### config.mk
export PLATFORM = ihp-sg13g2
export DESIGN_NAME = vga_timing_detect
export DESIGN_NICKNAME = d
export VERILOG_FILES = /design/src/rtl/vga_timing_detect.sv
export SDC_FILE = /design/constraint.sdc
export NUM_CORES = 1
export LEC_CHECK = 0
export ABC_AREA = 1
export BUFFER_PORTS_ARGS = -buffer_cell sg13g2_buf_1
export CAP_MARGIN = 20
export CELL_PAD_IN_SITES_DETAIL_PLACEMENT = 1
export CELL_PAD_IN_SITES_GLOBAL_PLACEMENT = 1
export CORE_ASPECT_RATIO = 1.75
export CORE_MARGIN = 17
export CORE_UTILIZATION = 29
export CTS_CLUSTER_SIZE = 7
export DETAILED_ROUTE_END_ITERATION = 8
export PLACE_DENSITY_LB_ADDON = 0.1
export SLEW_MARGIN = 20
export SYNTH_ARGS = -nofsm -noshare
export SYNTH_HDL_FRONTEND = slang
export SYNTH_SLANG_ARGS = --single-unit
### constraint.sdc
create_clock -name clk -period 6.65 [get_ports clk]
set_clock_uncertainty 0.1 [all_clocks]
set_input_delay 1.33 -clock clk [delete_from_list [all_inputs] [get_ports clk]]
set_output_delay 1.33 -clock clk [all_outputs]
set_load 0.01 [all_outputs]
### src/rtl/vga_timing_detect.sv
// vga_timing_detect: measures hs/vs/de stream geometry, regenerates x/y, tracks lock.
// Define VGA_TIMING_DETECT_EXPECT_EN to add EXP_* parameters and the mismatch output;
// lock then also requires the measured geometry to equal the expected geometry.
module vga_timing_detect #(
  parameter logic        HS_POL      = 1'b1,
  parameter logic        VS_POL      = 1'b1,
  parameter int          LOCK_FRAMES = 3,
  parameter logic [11:0] H_TIMEOUT   = 12'd4095
`ifdef VGA_TIMING_DETECT_EXPECT_EN
  ,
  parameter logic [11:0] EXP_H_TOTAL  = 12'd0,
  parameter logic [11:0] EXP_H_ACTIVE = 12'd0,
  parameter logic [10:0] EXP_V_TOTAL  = 11'd0,
  parameter logic [10:0] EXP_V_ACTIVE = 11'd0
`endif
) (
  input  logic        clk,
  input  logic        rst_n,
  input  logic        hs,
  input  logic        vs,
  input  logic        de,
  output logic        de_out,
  output logic [11:0] x_out,
  output logic [10:0] y_out,
  output logic        frame_start,
  output logic [11:0] h_total,
  output logic [11:0] h_active,
  output logic [11:0] h_sync,
  output logic [10:0] v_total,
  output logic [10:0] v_active,
  output logic        locked,
  output logic        lock_lost
`ifdef VGA_TIMING_DETECT_EXPECT_EN
  ,
  output logic        mismatch
`endif
);
  typedef enum logic [1:0] {UNLOCKED, CHECK, LOCKED} state_t;
  localparam logic [3:0] LOCK_LAST = 4'(LOCK_FRAMES - 1);

  logic        hs1_q, hs1_d, hs2_q, hs2_d;
  logic        vs1_q, vs1_d, vs2_q, vs2_d;
  logic        de1_q, de1_d, de2_q, de2_d;
  logic [11:0] hc_q, hc_d, hsw_q, hsw_d, dew_q, dew_d, xc_q, xc_d;
  logic        h_seen_q, h_seen_d, v_seen_q, v_seen_d, lf_q, lf_d;
  logic [10:0] vc_q, vc_d, va_q, va_d, yc_q, yc_d;
  logic [11:0] x_out_q, x_out_d, h_total_q, h_total_d, h_active_q, h_active_d, h_sync_q, h_sync_d;
  logic [10:0] y_out_q, y_out_d, v_total_q, v_total_d, v_active_q, v_active_d;
  logic        frame_start_q, frame_start_d, lock_lost_q, lock_lost_d;
  state_t      state_q, state_d;
  logic [3:0]  mc_q, mc_d, mc_inc;
  logic [45:0] snap_q, snap_d, tuple;
  logic        hs_rise, hs_fall, vs_rise, de_fall, timeout, tup_eq, exp_ok;
  logic [10:0] vc_inc, va_inc;

  assign hs_rise = hs1_q & ~hs2_q;
  assign hs_fall = ~hs1_q & hs2_q;
  assign vs_rise = vs1_q & ~vs2_q;
  assign de_fall = ~de1_q & de2_q;
  assign timeout = (hc_q == H_TIMEOUT);
  assign vc_inc  = hs_rise ? vc_q + 11'd1 : vc_q;
  assign va_inc  = (hs_rise && lf_q) ? va_q + 11'd1 : va_q;
  assign tuple   = {h_total_d, h_active_d, v_total_d, v_active_d};
  assign tup_eq  = (tuple == snap_q);
  assign mc_inc  = (mc_q == 4'hf) ? mc_q : mc_q + 4'd1;

  // Input normalisation, line/sync/de measurement and frame-close captures
  always_comb begin
    hs1_d = hs ~^ HS_POL;
    vs1_d = vs ~^ VS_POL;
    de1_d = de;
    hs2_d = hs1_q;
    vs2_d = vs1_q;
    de2_d = de1_q;
    hc_d = hs_rise ? 12'd0 : ((hc_q == 12'hfff) ? hc_q : hc_q + 12'd1);
    h_total_d = (hs_rise && h_seen_q && !timeout) ? hc_q + 12'd1 : h_total_q;
    h_seen_d = hs_rise ? 1'b1 : (timeout ? 1'b0 : h_seen_q);
    hsw_d = hs1_q ? ((hsw_q == 12'hfff) ? hsw_q : hsw_q + 12'd1) : 12'd0;
    h_sync_d = hs_fall ? hsw_q : h_sync_q;
    dew_d = de1_q ? ((dew_q == 12'hfff) ? dew_q : dew_q + 12'd1) : 12'd0;
    h_active_d = de_fall ? dew_q : h_active_q;
    lf_d = hs_rise ? de1_q : (lf_q | de1_q);
    vc_d = vs_rise ? 11'd0 : vc_inc;
    va_d = vs_rise ? 11'd0 : va_inc;
    v_total_d = (vs_rise && v_seen_q) ? vc_inc : v_total_q;
    v_active_d = (vs_rise && v_seen_q) ? va_inc : v_active_q;
    v_seen_d = v_seen_q | vs_rise;
    frame_start_d = vs_rise;
  end

  // Coordinate counters; outputs follow de1 so they land two clocks after input de
  always_comb begin
    xc_d = de1_q ? xc_q + 12'd1 : 12'd0;
    yc_d = vs_rise ? 11'd0 : (de_fall ? yc_q + 11'd1 : yc_q);
    x_out_d = de1_q ? xc_q : x_out_q;
    y_out_d = de1_q ? yc_q : y_out_q;
  end

`ifdef VGA_TIMING_DETECT_EXPECT_EN
  logic mismatch_q, mismatch_d;
  assign exp_ok = (tuple == {EXP_H_TOTAL, EXP_H_ACTIVE, EXP_V_TOTAL, EXP_V_ACTIVE});
  assign mismatch = mismatch_q;

  // Expected-geometry flag, refreshed at each frame close
  always_comb begin
    mismatch_d = vs_rise ? !exp_ok : mismatch_q;
  end

  // Expected-geometry flag register
  always_ff @(posedge clk or negedge rst_n) begin
    if (!rst_n) mismatch_q <= 1'b0;
    else mismatch_q <= mismatch_d;
  end
`else
  assign exp_ok = 1'b1;
`endif

  // Lock FSM next state, evaluated at frame close; line timeout overrides everything
  always_comb begin
    state_d = state_q;
    mc_d = mc_q;
    snap_d = snap_q;
    if (timeout) begin
      state_d = UNLOCKED;
    end else if (vs_rise) begin
      case (state_q)
        UNLOCKED: begin
          state_d = CHECK;
          snap_d = tuple;
          mc_d = 4'd0;
        end
        CHECK: begin
          if (tup_eq) begin
            mc_d = mc_inc;
            state_d = (mc_inc >= LOCK_LAST && exp_ok) ? LOCKED : CHECK;
          end else begin
            snap_d = tuple;
            mc_d = 4'd0;
          end
        end
        LOCKED: begin
          if (!tup_eq) begin
            state_d = CHECK;
            snap_d = tuple;
            mc_d = 4'd0;
          end
        end
        default: state_d = UNLOCKED;
      endcase
    end
    lock_lost_d = (state_q == LOCKED) && (state_d != LOCKED);
  end

  // Lock FSM registers
  always_ff @(posedge clk or negedge rst_n) begin
    if (!rst_n) begin
      state_q <= UNLOCKED;
      mc_q <= 4'd0;
      snap_q <= '0;
      lock_lost_q <= 1'b0;
    end else begin
      state_q <= state_d;
      mc_q <= mc_d;
      snap_q <= snap_d;
      lock_lost_q <= lock_lost_d;
    end
  end

  // Datapath registers
  always_ff @(posedge clk or negedge rst_n) begin
    if (!rst_n) begin
      hs1_q <= 1'b0;
      vs1_q <= 1'b0;
      de1_q <= 1'b0;
      hs2_q <= 1'b0;
      vs2_q <= 1'b0;
      de2_q <= 1'b0;
      hc_q <= 12'd0;
      h_seen_q <= 1'b0;
      v_seen_q <= 1'b0;
      hsw_q <= 12'd0;
      dew_q <= 12'd0;
      lf_q <= 1'b0;
      vc_q <= 11'd0;
      va_q <= 11'd0;
      xc_q <= 12'd0;
      yc_q <= 11'd0;
      x_out_q <= 12'd0;
      y_out_q <= 11'd0;
      h_total_q <= 12'd0;
      h_active_q <= 12'd0;
      h_sync_q <= 12'd0;
      v_total_q <= 11'd0;
      v_active_q <= 11'd0;
      frame_start_q <= 1'b0;
    end else begin
      hs1_q <= hs1_d;
      vs1_q <= vs1_d;
      de1_q <= de1_d;
      hs2_q <= hs2_d;
      vs2_q <= vs2_d;
      de2_q <= de2_d;
      hc_q <= hc_d;
      h_seen_q <= h_seen_d;
      v_seen_q <= v_seen_d;
      hsw_q <= hsw_d;
      dew_q <= dew_d;
      lf_q <= lf_d;
      vc_q <= vc_d;
      va_q <= va_d;
      xc_q <= xc_d;
      yc_q <= yc_d;
      x_out_q <= x_out_d;
      y_out_q <= y_out_d;
      h_total_q <= h_total_d;
      h_active_q <= h_active_d;
      h_sync_q <= h_sync_d;
      v_total_q <= v_total_d;
      v_active_q <= v_active_d;
      frame_start_q <= frame_start_d;
    end
  end

  assign de_out = de2_q;
  assign x_out = x_out_q;
  assign y_out = y_out_q;
  assign frame_start = frame_start_q;
  assign h_total = h_total_q;
  assign h_active = h_active_q;
  assign h_sync = h_sync_q;
  assign v_total = v_total_q;
  assign v_active = v_active_q;
  assign locked = (state_q == LOCKED);
  assign lock_lost = lock_lost_q;
endmodule

==> summary.md, run 1 <==
| Metric | Value |
|---|---|
| Worst EP arrival | `about 4000 ps` |
| Post-placement cell area | `slightly below 20,000 um^2` |
| Max Slew Vio Count | `0` |
| Number of global-route vias before repair | `about 8,600` |
| Post-layout util | `33.89%` |
| CTS Buffer Depth | `3` |
| Fmax | `0.2561 GHz` |
| Share of cells above drive strength 1 | `9.172%` |
| Clock-pin slew of the registers on the worst-case setup and hold paths | `20 ps` |
| Synthesis-to-layout area growth | `15.63%` |
| Min Tclk post-route | `3905 ps` |
| Power density cells | `169.8 nW/um^2` |
| Max-fanout violation count | `0` |
| Worst Path Max Fanout | `8` |
| Wire per inst | `29.23 um` |
| RSZ-0062 raised after global routing | `false` |
| Post-CTS Setup Inserts | `0` |
| Tapcells | `0` |
| Port Buffers | `89` |
| Final setup TNS | `0 ps` |
| Dpl ws | `2683 ps` |
| Post-Syn Area | `19,070 um^2` |
| DRC errors left | `0` |
| Post-synthesis sequential area ratio | `between 50% and 60%` |
| Period Utilization, post-route | `58.72%` |
| Hold Crit Start | `vs1_q$_DFF_PN0_` |
| First-pass GRT wire length | `61,240 um` |
| Drt via density | `5.888` |
| Cells after Synth | `~1,200` |
| VDD IR max | `0.004494 V` |
| # rows | `89` |
| Yosys top cell area share | `between 50 and 60%` |
| Multiplexer share of the synthesized area | `1.427%` |
| Final WS setup | `2745 ps` |
| # IOs | `90` |
| Later-pin clock latency in the skew report | `270 ps` |
| Nets | `between 1,000 and 1,500` |
| Number of diodes | `0` |
| Yosys warns | `1` |
| First-pass DRT Iterations | `4` |
| Netlist cell types | `30` |
| Initial DRC Count | `288` |
| Simple-gate share of the synthesized area | `28.07%` |
| Crit Path Class | `flop to flop` |
| Critical path launch point type | `flop` |
| Non-Filler Instances | `about 1,300` |
| Clock Tree Root | `buf_16` |
| Post-route standard cell area excluding fillers | `22,050 um^2` |
| Finish-stage setup viols | `0` |
| Post-synthesis compound-gate area fraction | `4.461%` |
| Largest cells by area after synthesis | `dfrbpq_1 (58%), nand2_1 (12%), nor2_1 (3.6%), nand3_1 (3.5%), nand2_2 (3.1%)` |
| CTS Buf Count | `42` |
| DP HPWL | `approximately 30,000 um` |
| Cts repair resizes | `0` |
| Vias | `7,896` |
| H-Tree Depth | `3` |
| CTS tree | `built` |
| Clk sink count | `about 230` |
| Relative slew slack | `80.94%` |
| Die H | `373.3 um` |
| XOR/XNOR share of the synthesized area | `2.207%` |
| Mapped Nets | `1,159` |
| Max cap viols | `0` |
| Leak | `around 2700 nW` |
| Status | `finished, final reports clean` |
| Fillers | `about 4,600` |
| GRT Total Usage | `6.276%` |
| Final WL | `39,200 um` |
| Initial antenna violation count | `0` |
| Setup crit end kind | `flop` |
| Actual slew at the worst max-slew pin | `477.8 ps` |
| Core area | `between 60,000 and 70,000 um^2` |
| Die ar. | `around 85,000 um^2` |
| CTS Hold Bufs | `0` |
| HP Class | `flop to flop` |
| Mean post-synth cell area | `approximately 17 um^2` |
| Routed Antenna Nets | `0` |
| Synth Register Bits | `about 230` |
| Die W | `roughly 230 um` |
| Required @ worst endpoint | `between 6000 and 7000 ps` |
| Leading area contributor after synthesis | `dfrbpq_1` |
| Crit path launch | `hc_q[0]$_DFFE_PN0P_` |
| Initial Utilization | `about 30%` |
| Largest family of logic cells by synthesized area | `simple AND/OR/NAND/NOR gates` |
| Reg2reg start | `hc_q[0]$_DFFE_PN0P_` |
| Placer congestion estimate | `0.4774` |
| Dpl cells | `1,290` |
| Hold Fails Final Rpt | `0` |
| Largest net degree at the start of global routing | `9` |
| Grt ovf | `0` |
cell usage in the layout (no fill, tap or decap), types with 3 or more instances in the layout:
cell type / n
dfrbpq_1: 225
buf_1: 173
nand2b_1: 27
buf_16: 50
nor2b_1: 9
nand2b_2: 3
xor2_1: 14
nand4_1: 8
nand2_2: 55
xnor2_1: 15
mux2_1: 15
and3_1: 15
and2_1: 3
nand3b_1: 3
nor2_1: 95
nor3_1: 24
inv_1: 108
a21oi_1: 48
o21ai_1: 42
nor3_2: 4
nand3_1: 73
nand2_1: 318
nor2_2: 8
power by group:
group | internal [W] | switching (W) | total (W)
clock network | 0.00109 | 0.000471 | 0.00157
registers | 0.00192 | 0.0000340 | 0.00196
logic | 0.0000816 | 0.000140 | 0.000221
path summary, 6_finish.rpt:
kind	to	slack, ps	cells after the start
worst max-delay path	snap_q[7]$_DFFE_PN0P_	2750	24
worst min-delay path	vs2_q$_DFF_PN0_	100	0
worst max register to register	snap_q[7]$_DFFE_PN0P_	2750	24
worst min register to register	vs2_q$_DFF_PN0_	100	0
max in group asynchronous	snap_q[37]$_DFFE_PN0P_	3870	6
min in group asynchronous	v_total[5]$_DFF_PN0_	1300	1
per-layer routing:
| layer | routed length (um) | global-route usage [%] | up-vias |
|---|---|---|---|
| Metal5 | 0 | 0 | - |
| Metal2 | 23100 | 17.01 | 3645 |
| Metal4 | 222 | 0 | 0 |
| Metal3 | 15870 | 8.906 | 33 |
| Metal1 | - | - | 4218 |
cells in the mapped netlist:
library cell  count
buf_1            17
and2_1            3
buf_16            4
inv_4             2
nand2b_2          3
xor2_1           14
nor2_1           95
a21oi_1          48
xnor2_1          15
and3_1           15
nand4_1           8
dfrbpq_1        225
nor3_2            4
nand3_1          73
mux2_1           15
nand2b_1         27
a21o_1            1
inv_1           107
o21ai_1          42
buf_4             2
nand2_1         318
nor2b_1           9
buf_8             6
nor3_1           24
nor2_2            8
a22oi_1           2
nand2_2          55
buf_2             8
nor2b_2           1
nand3b_1          3
stage by stage:
| stage | hold slack (ps) | power (W) |
|---|---|---|
| CTS | 104.5 | 0.003786 |
| global route | 110.1 | 0.003869 |
| detailed placement | 104.6 | 0.002203 |
| finish | 103.0 | 0.003745 |
| floorplan | 92.21 | 0.002113 |
| global placement | 98.07 | 0.002203 |
worst max-delay path, cell delays in order (launching register included):
cell      delay (ps)
dfrbpq_1         220
nand2_2           90
nor3_2           150
nand4_1          240
nor3_2           180
nand4_1          260
buf_1            180
buf_1            160
buf_1            170
nand3_1           70
nand2_1          100
xor2_1           120
nand2_1           40
nor2_1            30
nor2b_2           90
nand3_1           60
nand2b_2         120
nand3_1          410
inv_4            100
buf_1            170
buf_1            230
buf_1            180
buf_1            200
nand2_1           80
nand2_1           40
sequential cells by signal (all words and copies together), names as in the netlist, 4 cells and up:
register  cells
y_out        11
x_out        12
h_sync       12
mc_q          4
v_active     11
vc_q         11
hsw_q        12
yc_q         11
va_q         11
h_total      12
h_active     12
hc_q         12
v_total      11
snap_q       46
dew_q        12
xc_q         12
layout make-up:
| class | count | area [um^2] | share of cell area [%] |
|---|---|---|---|
| multi-input combinational | 783 | 6898 | 31.28 |
| sequential | 225 | 11020 | 49.98 |
| timing repair buffer | 173 | 1256 | 5.693 |
| inverter | 109 | 604.2 | 2.740 |
| clock inverter | 1 | 5.443 | 0.02468 |
| clock buffer | 50 | 2268 | 10.28 |
cells by family after synthesis:
kind of cell / count (synthesis)
buffers and inverters: 146
XOR/XNOR: 29
AO/OA/AOI/OAI: 93
AND/OR/NAND/NOR: 646
multiplexers: 15
flip-flops: 225
No activity file was read; power rests on OpenSTA's default activity.
==> run 2: changes to the inputs <==
==> constraint.sdc (replaced) <==
create_clock -name clk -period 3.8 [get_ports clk]
set_clock_uncertainty 0.1 [all_clocks]
set_input_delay 0.76 -clock clk [delete_from_list [all_inputs] [get_ports clk]]
set_output_delay 0.76 -clock clk [all_outputs]
set_load 0.01 [all_outputs]
==> run 2 against run 1 <==
Against the previous run: final cell count grew 0.52%; via count shrank 0.62%; cell area grew 0.47%; sequential share of layout area shrank 0.23 points; sequential power grew 75%; highest routed layer unchanged; largest power group unchanged; core utilization grew 0.16 points; global-route usage grew 0.13 points; die area is the same; register-to-register slack lost 2300 ps; maximum frequency grew 18%.
==> summary.md, run 2 (synthesized netlist as in run 1, its figures left out) <==
| Metric | Value |
|---|---|
| Max reg flops | `46 (unchanged)` |
| Metal4 Resource Use GR | `0% (unchanged)` |
| Period Utilization, post-route | `87.26% (+29 points)` |
| Setup crit end kind | `flop` |
| # IOs | `90 (unchanged)` |
| Leak | `2697 nW (about the same)` |
| Initial antenna violation count | `0 (unchanged)` |
| Fmax | `0.3016 GHz (+18%)` |
| Nets | `1,346 (+0.52%)` |
| Number of global-route vias before repair | `8,602 (-0.035%)` |
| Post-placement cell area | `19,870 um^2 (+0.47%)` |
| Most common cell after layout, fill and taps aside | `nand2_1` |
| Vias | `7,847 (-0.62%)` |
| H-Tree Depth | `3 (unchanged)` |
| Synthesis-to-layout area growth | `16.17%` |
| Post-route standard cell area excluding fillers | `22,160 um^2 (+0.47%)` |
| R2R Setup Slk | `480 ps (-2260 ps)` |
| Max cap viols | `0 (unchanged)` |
| Critical path launch point type | `flop` |
| Largest net degree at the start of global routing | `9 (unchanged)` |
| Most flops, register | `snap_q` |
| Worst Path Max Fanout | `7 (-1)` |
| Crit path launch | `de1_q$_DFF_PN0_` |
| Commonest cells after routing, fill and taps aside | `nand2_1 (318), dfrbpq_1 (225), buf_1 (168)` |
| Die H | `373.3 um (unchanged)` |
| CTS Buf Count | `42 (unchanged)` |
| Top Usage Layer GRT | `Metal2` |
| Initial DRC Count | `322 (+12%)` |
| Max Slew Vio Count | `0 (unchanged)` |
| Net Switching | `0.001144 W (+77%)` |
| Part of the power in combinational logic | `6.0% (about the same)` |
| Sw Ratio | `17.40% (+0.19 points)` |
| Worst EP arrival | `3370 ps (-580 ps)` |
| Routed length on Metal3 | `15,930 um (+0.33%)` |
| Clk sink count | `225 (unchanged)` |
| Die W | `227.9 um (unchanged)` |
| GR Layer Usage Metal3 | `8.995% (+0.089 points)` |
| Hold Fails Final Rpt | `0 (unchanged)` |
| Core area | `65,080 um^2 (unchanged)` |
| Initial Utilization | `29.31% (unchanged)` |
| RSZ-0062 raised after global routing | `false` |
| Later-pin clock latency in the skew report | `270 ps (about the same)` |
| Worst Setup EP | `snap_q[40]$_DFFE_PN0P_` |
| Routed Antenna Nets | `0 (unchanged)` |
| GRT Total Usage | `6.404% (+0.13 points)` |
| # rows | `89 (unchanged)` |
| Post-CTS Setup Inserts | `0 (unchanged)` |
| GR Metal2 Demand/Resource | `17.47% (+0.46 points)` |
| Drt via density | `5.821 (-1.1%)` |
| Grt ovf | `0 (unchanged)` |
| Reg2reg start | `de1_q$_DFF_PN0_` |
| HP Class | `flop to flop` |
| Crit Path Class | `flop to flop` |
| Final WL | `40,050 um (+2.2%)` |
| Critical R2R Capture | `snap_q[40]$_DFFE_PN0P_` |
| DRC errors left | `0 (unchanged)` |
| Number of diodes | `0 (unchanged)` |
| Relative slew slack | `86.23% (+5.3 points)` |
| Status | `finished, final reports clean` |
| CTS tree | `built` |
| Internal power | `0.005425 W (+75%)` |
| Final setup TNS | `0 ps (unchanged)` |
| Clock Tree Root | `buf_16` |
| Port Buffers | `89 (unchanged)` |
| Power density cells | `296.6 nW/um^2 (+75%)` |
| Min Tclk post-route | `3316 ps (-588.7 ps)` |
| Sequential share of power | `52.2% (about the same)` |
| FF-to-FF path depth | `27 (+13%)` |
| First-pass GRT wire length | `61,870 um (+1.0%)` |
| VDD IR max | `0.006490 V (+44%)` |
| Max-fanout violation count | `0 (unchanged)` |
| Wire per inst | `29.71 um (+1.6%)` |
| Required @ worst endpoint | `3850 ps (-2850 ps)` |
| CTS Buffer Depth | `3 (unchanged)` |
| Tapcells | `0 (unchanged)` |
| DP HPWL | `31,150 um (+1.9%)` |
| First-pass DRT Iterations | `4 (unchanged)` |
| Metal4 wire length | `115 um (-48%)` |
| Wl on Metal2 | `24,010 um (+3.9%)` |
| Clk pwr share | `41.8% (about the same)` |
| Finish-stage setup viols | `0 (unchanged)` |
| Placer congestion estimate | `0.4734 (-0.84%)` |
| Die ar. | `85,050 um^2 (unchanged)` |
| Clock-pin slew of the registers on the worst-case setup and hold paths | `20 ps (about the same)` |
| Share of cells above drive strength 1 | `10.16% (+0.99 points)` |
| Actual slew at the worst max-slew pin | `345.4 ps (-132.5 ps)` |
run 2: layout make-up:
cell class / count / area (um^2)
Clock buffer: 50 / 2268
Fill cell: 4577 / 42920
Multi-Input combinational cell: 783 / 6902
Inverter: 109 / 606.0
Sequential cell: 225 / 11020
Timing Repair Buffer: 180 / 1354
Clock inverter: 1 / 5.443
run 2: power by group through the flow:
stage	sequential (W)	clock, W	combinational (W)
6_report	0.00343	0.00275	0.000397
4_1_cts	0.00343	0.00278	0.000413
3_5_place_dp	0.00345	0	0.000409
3_3_place_gp	0.00345	0	0.000409
2_1_floorplan	0.00344	0	0.000253
5_1_grt	0.00344	0.00288	0.000457
run 2: layer usage:
| metal | up-vias | share of wire [%] |
|---|---|---|
| Metal1 | 4229 | - |
| Metal2 | 3597 | 60 |
| Metal3 | 21 | 40 |
| Metal4 | 0 | 0.29 |
| Metal5 | - | 0 |
run 2: stage by stage:
stage | utilization (%) | hold WS [ps] | power [W] | instances | worst slack [ps]
5_1_grt | 34.05 | 124.1 | 0.006773 | 1348 | 22.72
6_report | 34.05 | 111.2 | 0.006572 | 1348 | 484.1
3_5_place_dp | 30.54 | 108.4 | 0.003864 | 1297 | 232.3
2_1_floorplan | - | 92.21 | 0.003698 | 1154 | 1445
3_3_place_gp | 30.54 | 107.8 | 0.003864 | 1297 | 253.0
4_1_cts | 34.03 | 114.7 | 0.006628 | 1348 | 223.3
run 2: critical path, stage by stage (launching register included):
cell and delay, ps:
dfrbpq_1 230, inv_2 110, nand2_2 100, buf_1 160, buf_2 160, nand2_1 100, nand2_1 80, nand2_1 60
nand2_1 40, nand2_1 50, nor2_1 90, nand2_1 60, nor2_1 100, nand2_1 70, nor2b_1 70, nand2_1 60
nor2b_1 140, nand3_1 190, nor2b_1 90, nand3_1 100, nor2b_2 80, nand3_1 150, nand2b_2 190, nand3_1 150
buf_4 180, buf_1 190, nand2_2 70, nand2_1 40
run 2: what timing repair did:
| item | in CTS | in global routing |
|---|---|---|
| gates resized for setup | 0 | 5 |
| hold buffers | 0 | 0 |
| setup endpoints to repair | 0 | 38 |
run 2: worst min path at each step:
stage	from	end	cells past startpoint
CTS	vs1_q$_DFF_PN0_	vs2_q$_DFF_PN0_	0
floorplan	de1_q$_DFF_PN0_	de_out$_DFF_PN0_	0
finish	vs1_q$_DFF_PN0_	vs2_q$_DFF_PN0_	0
detailed placement	vs1_q$_DFF_PN0_	vs2_q$_DFF_PN0_	0
global route	vs1_q$_DFF_PN0_	vs2_q$_DFF_PN0_	0
global placement	vs1_q$_DFF_PN0_	vs2_q$_DFF_PN0_	0
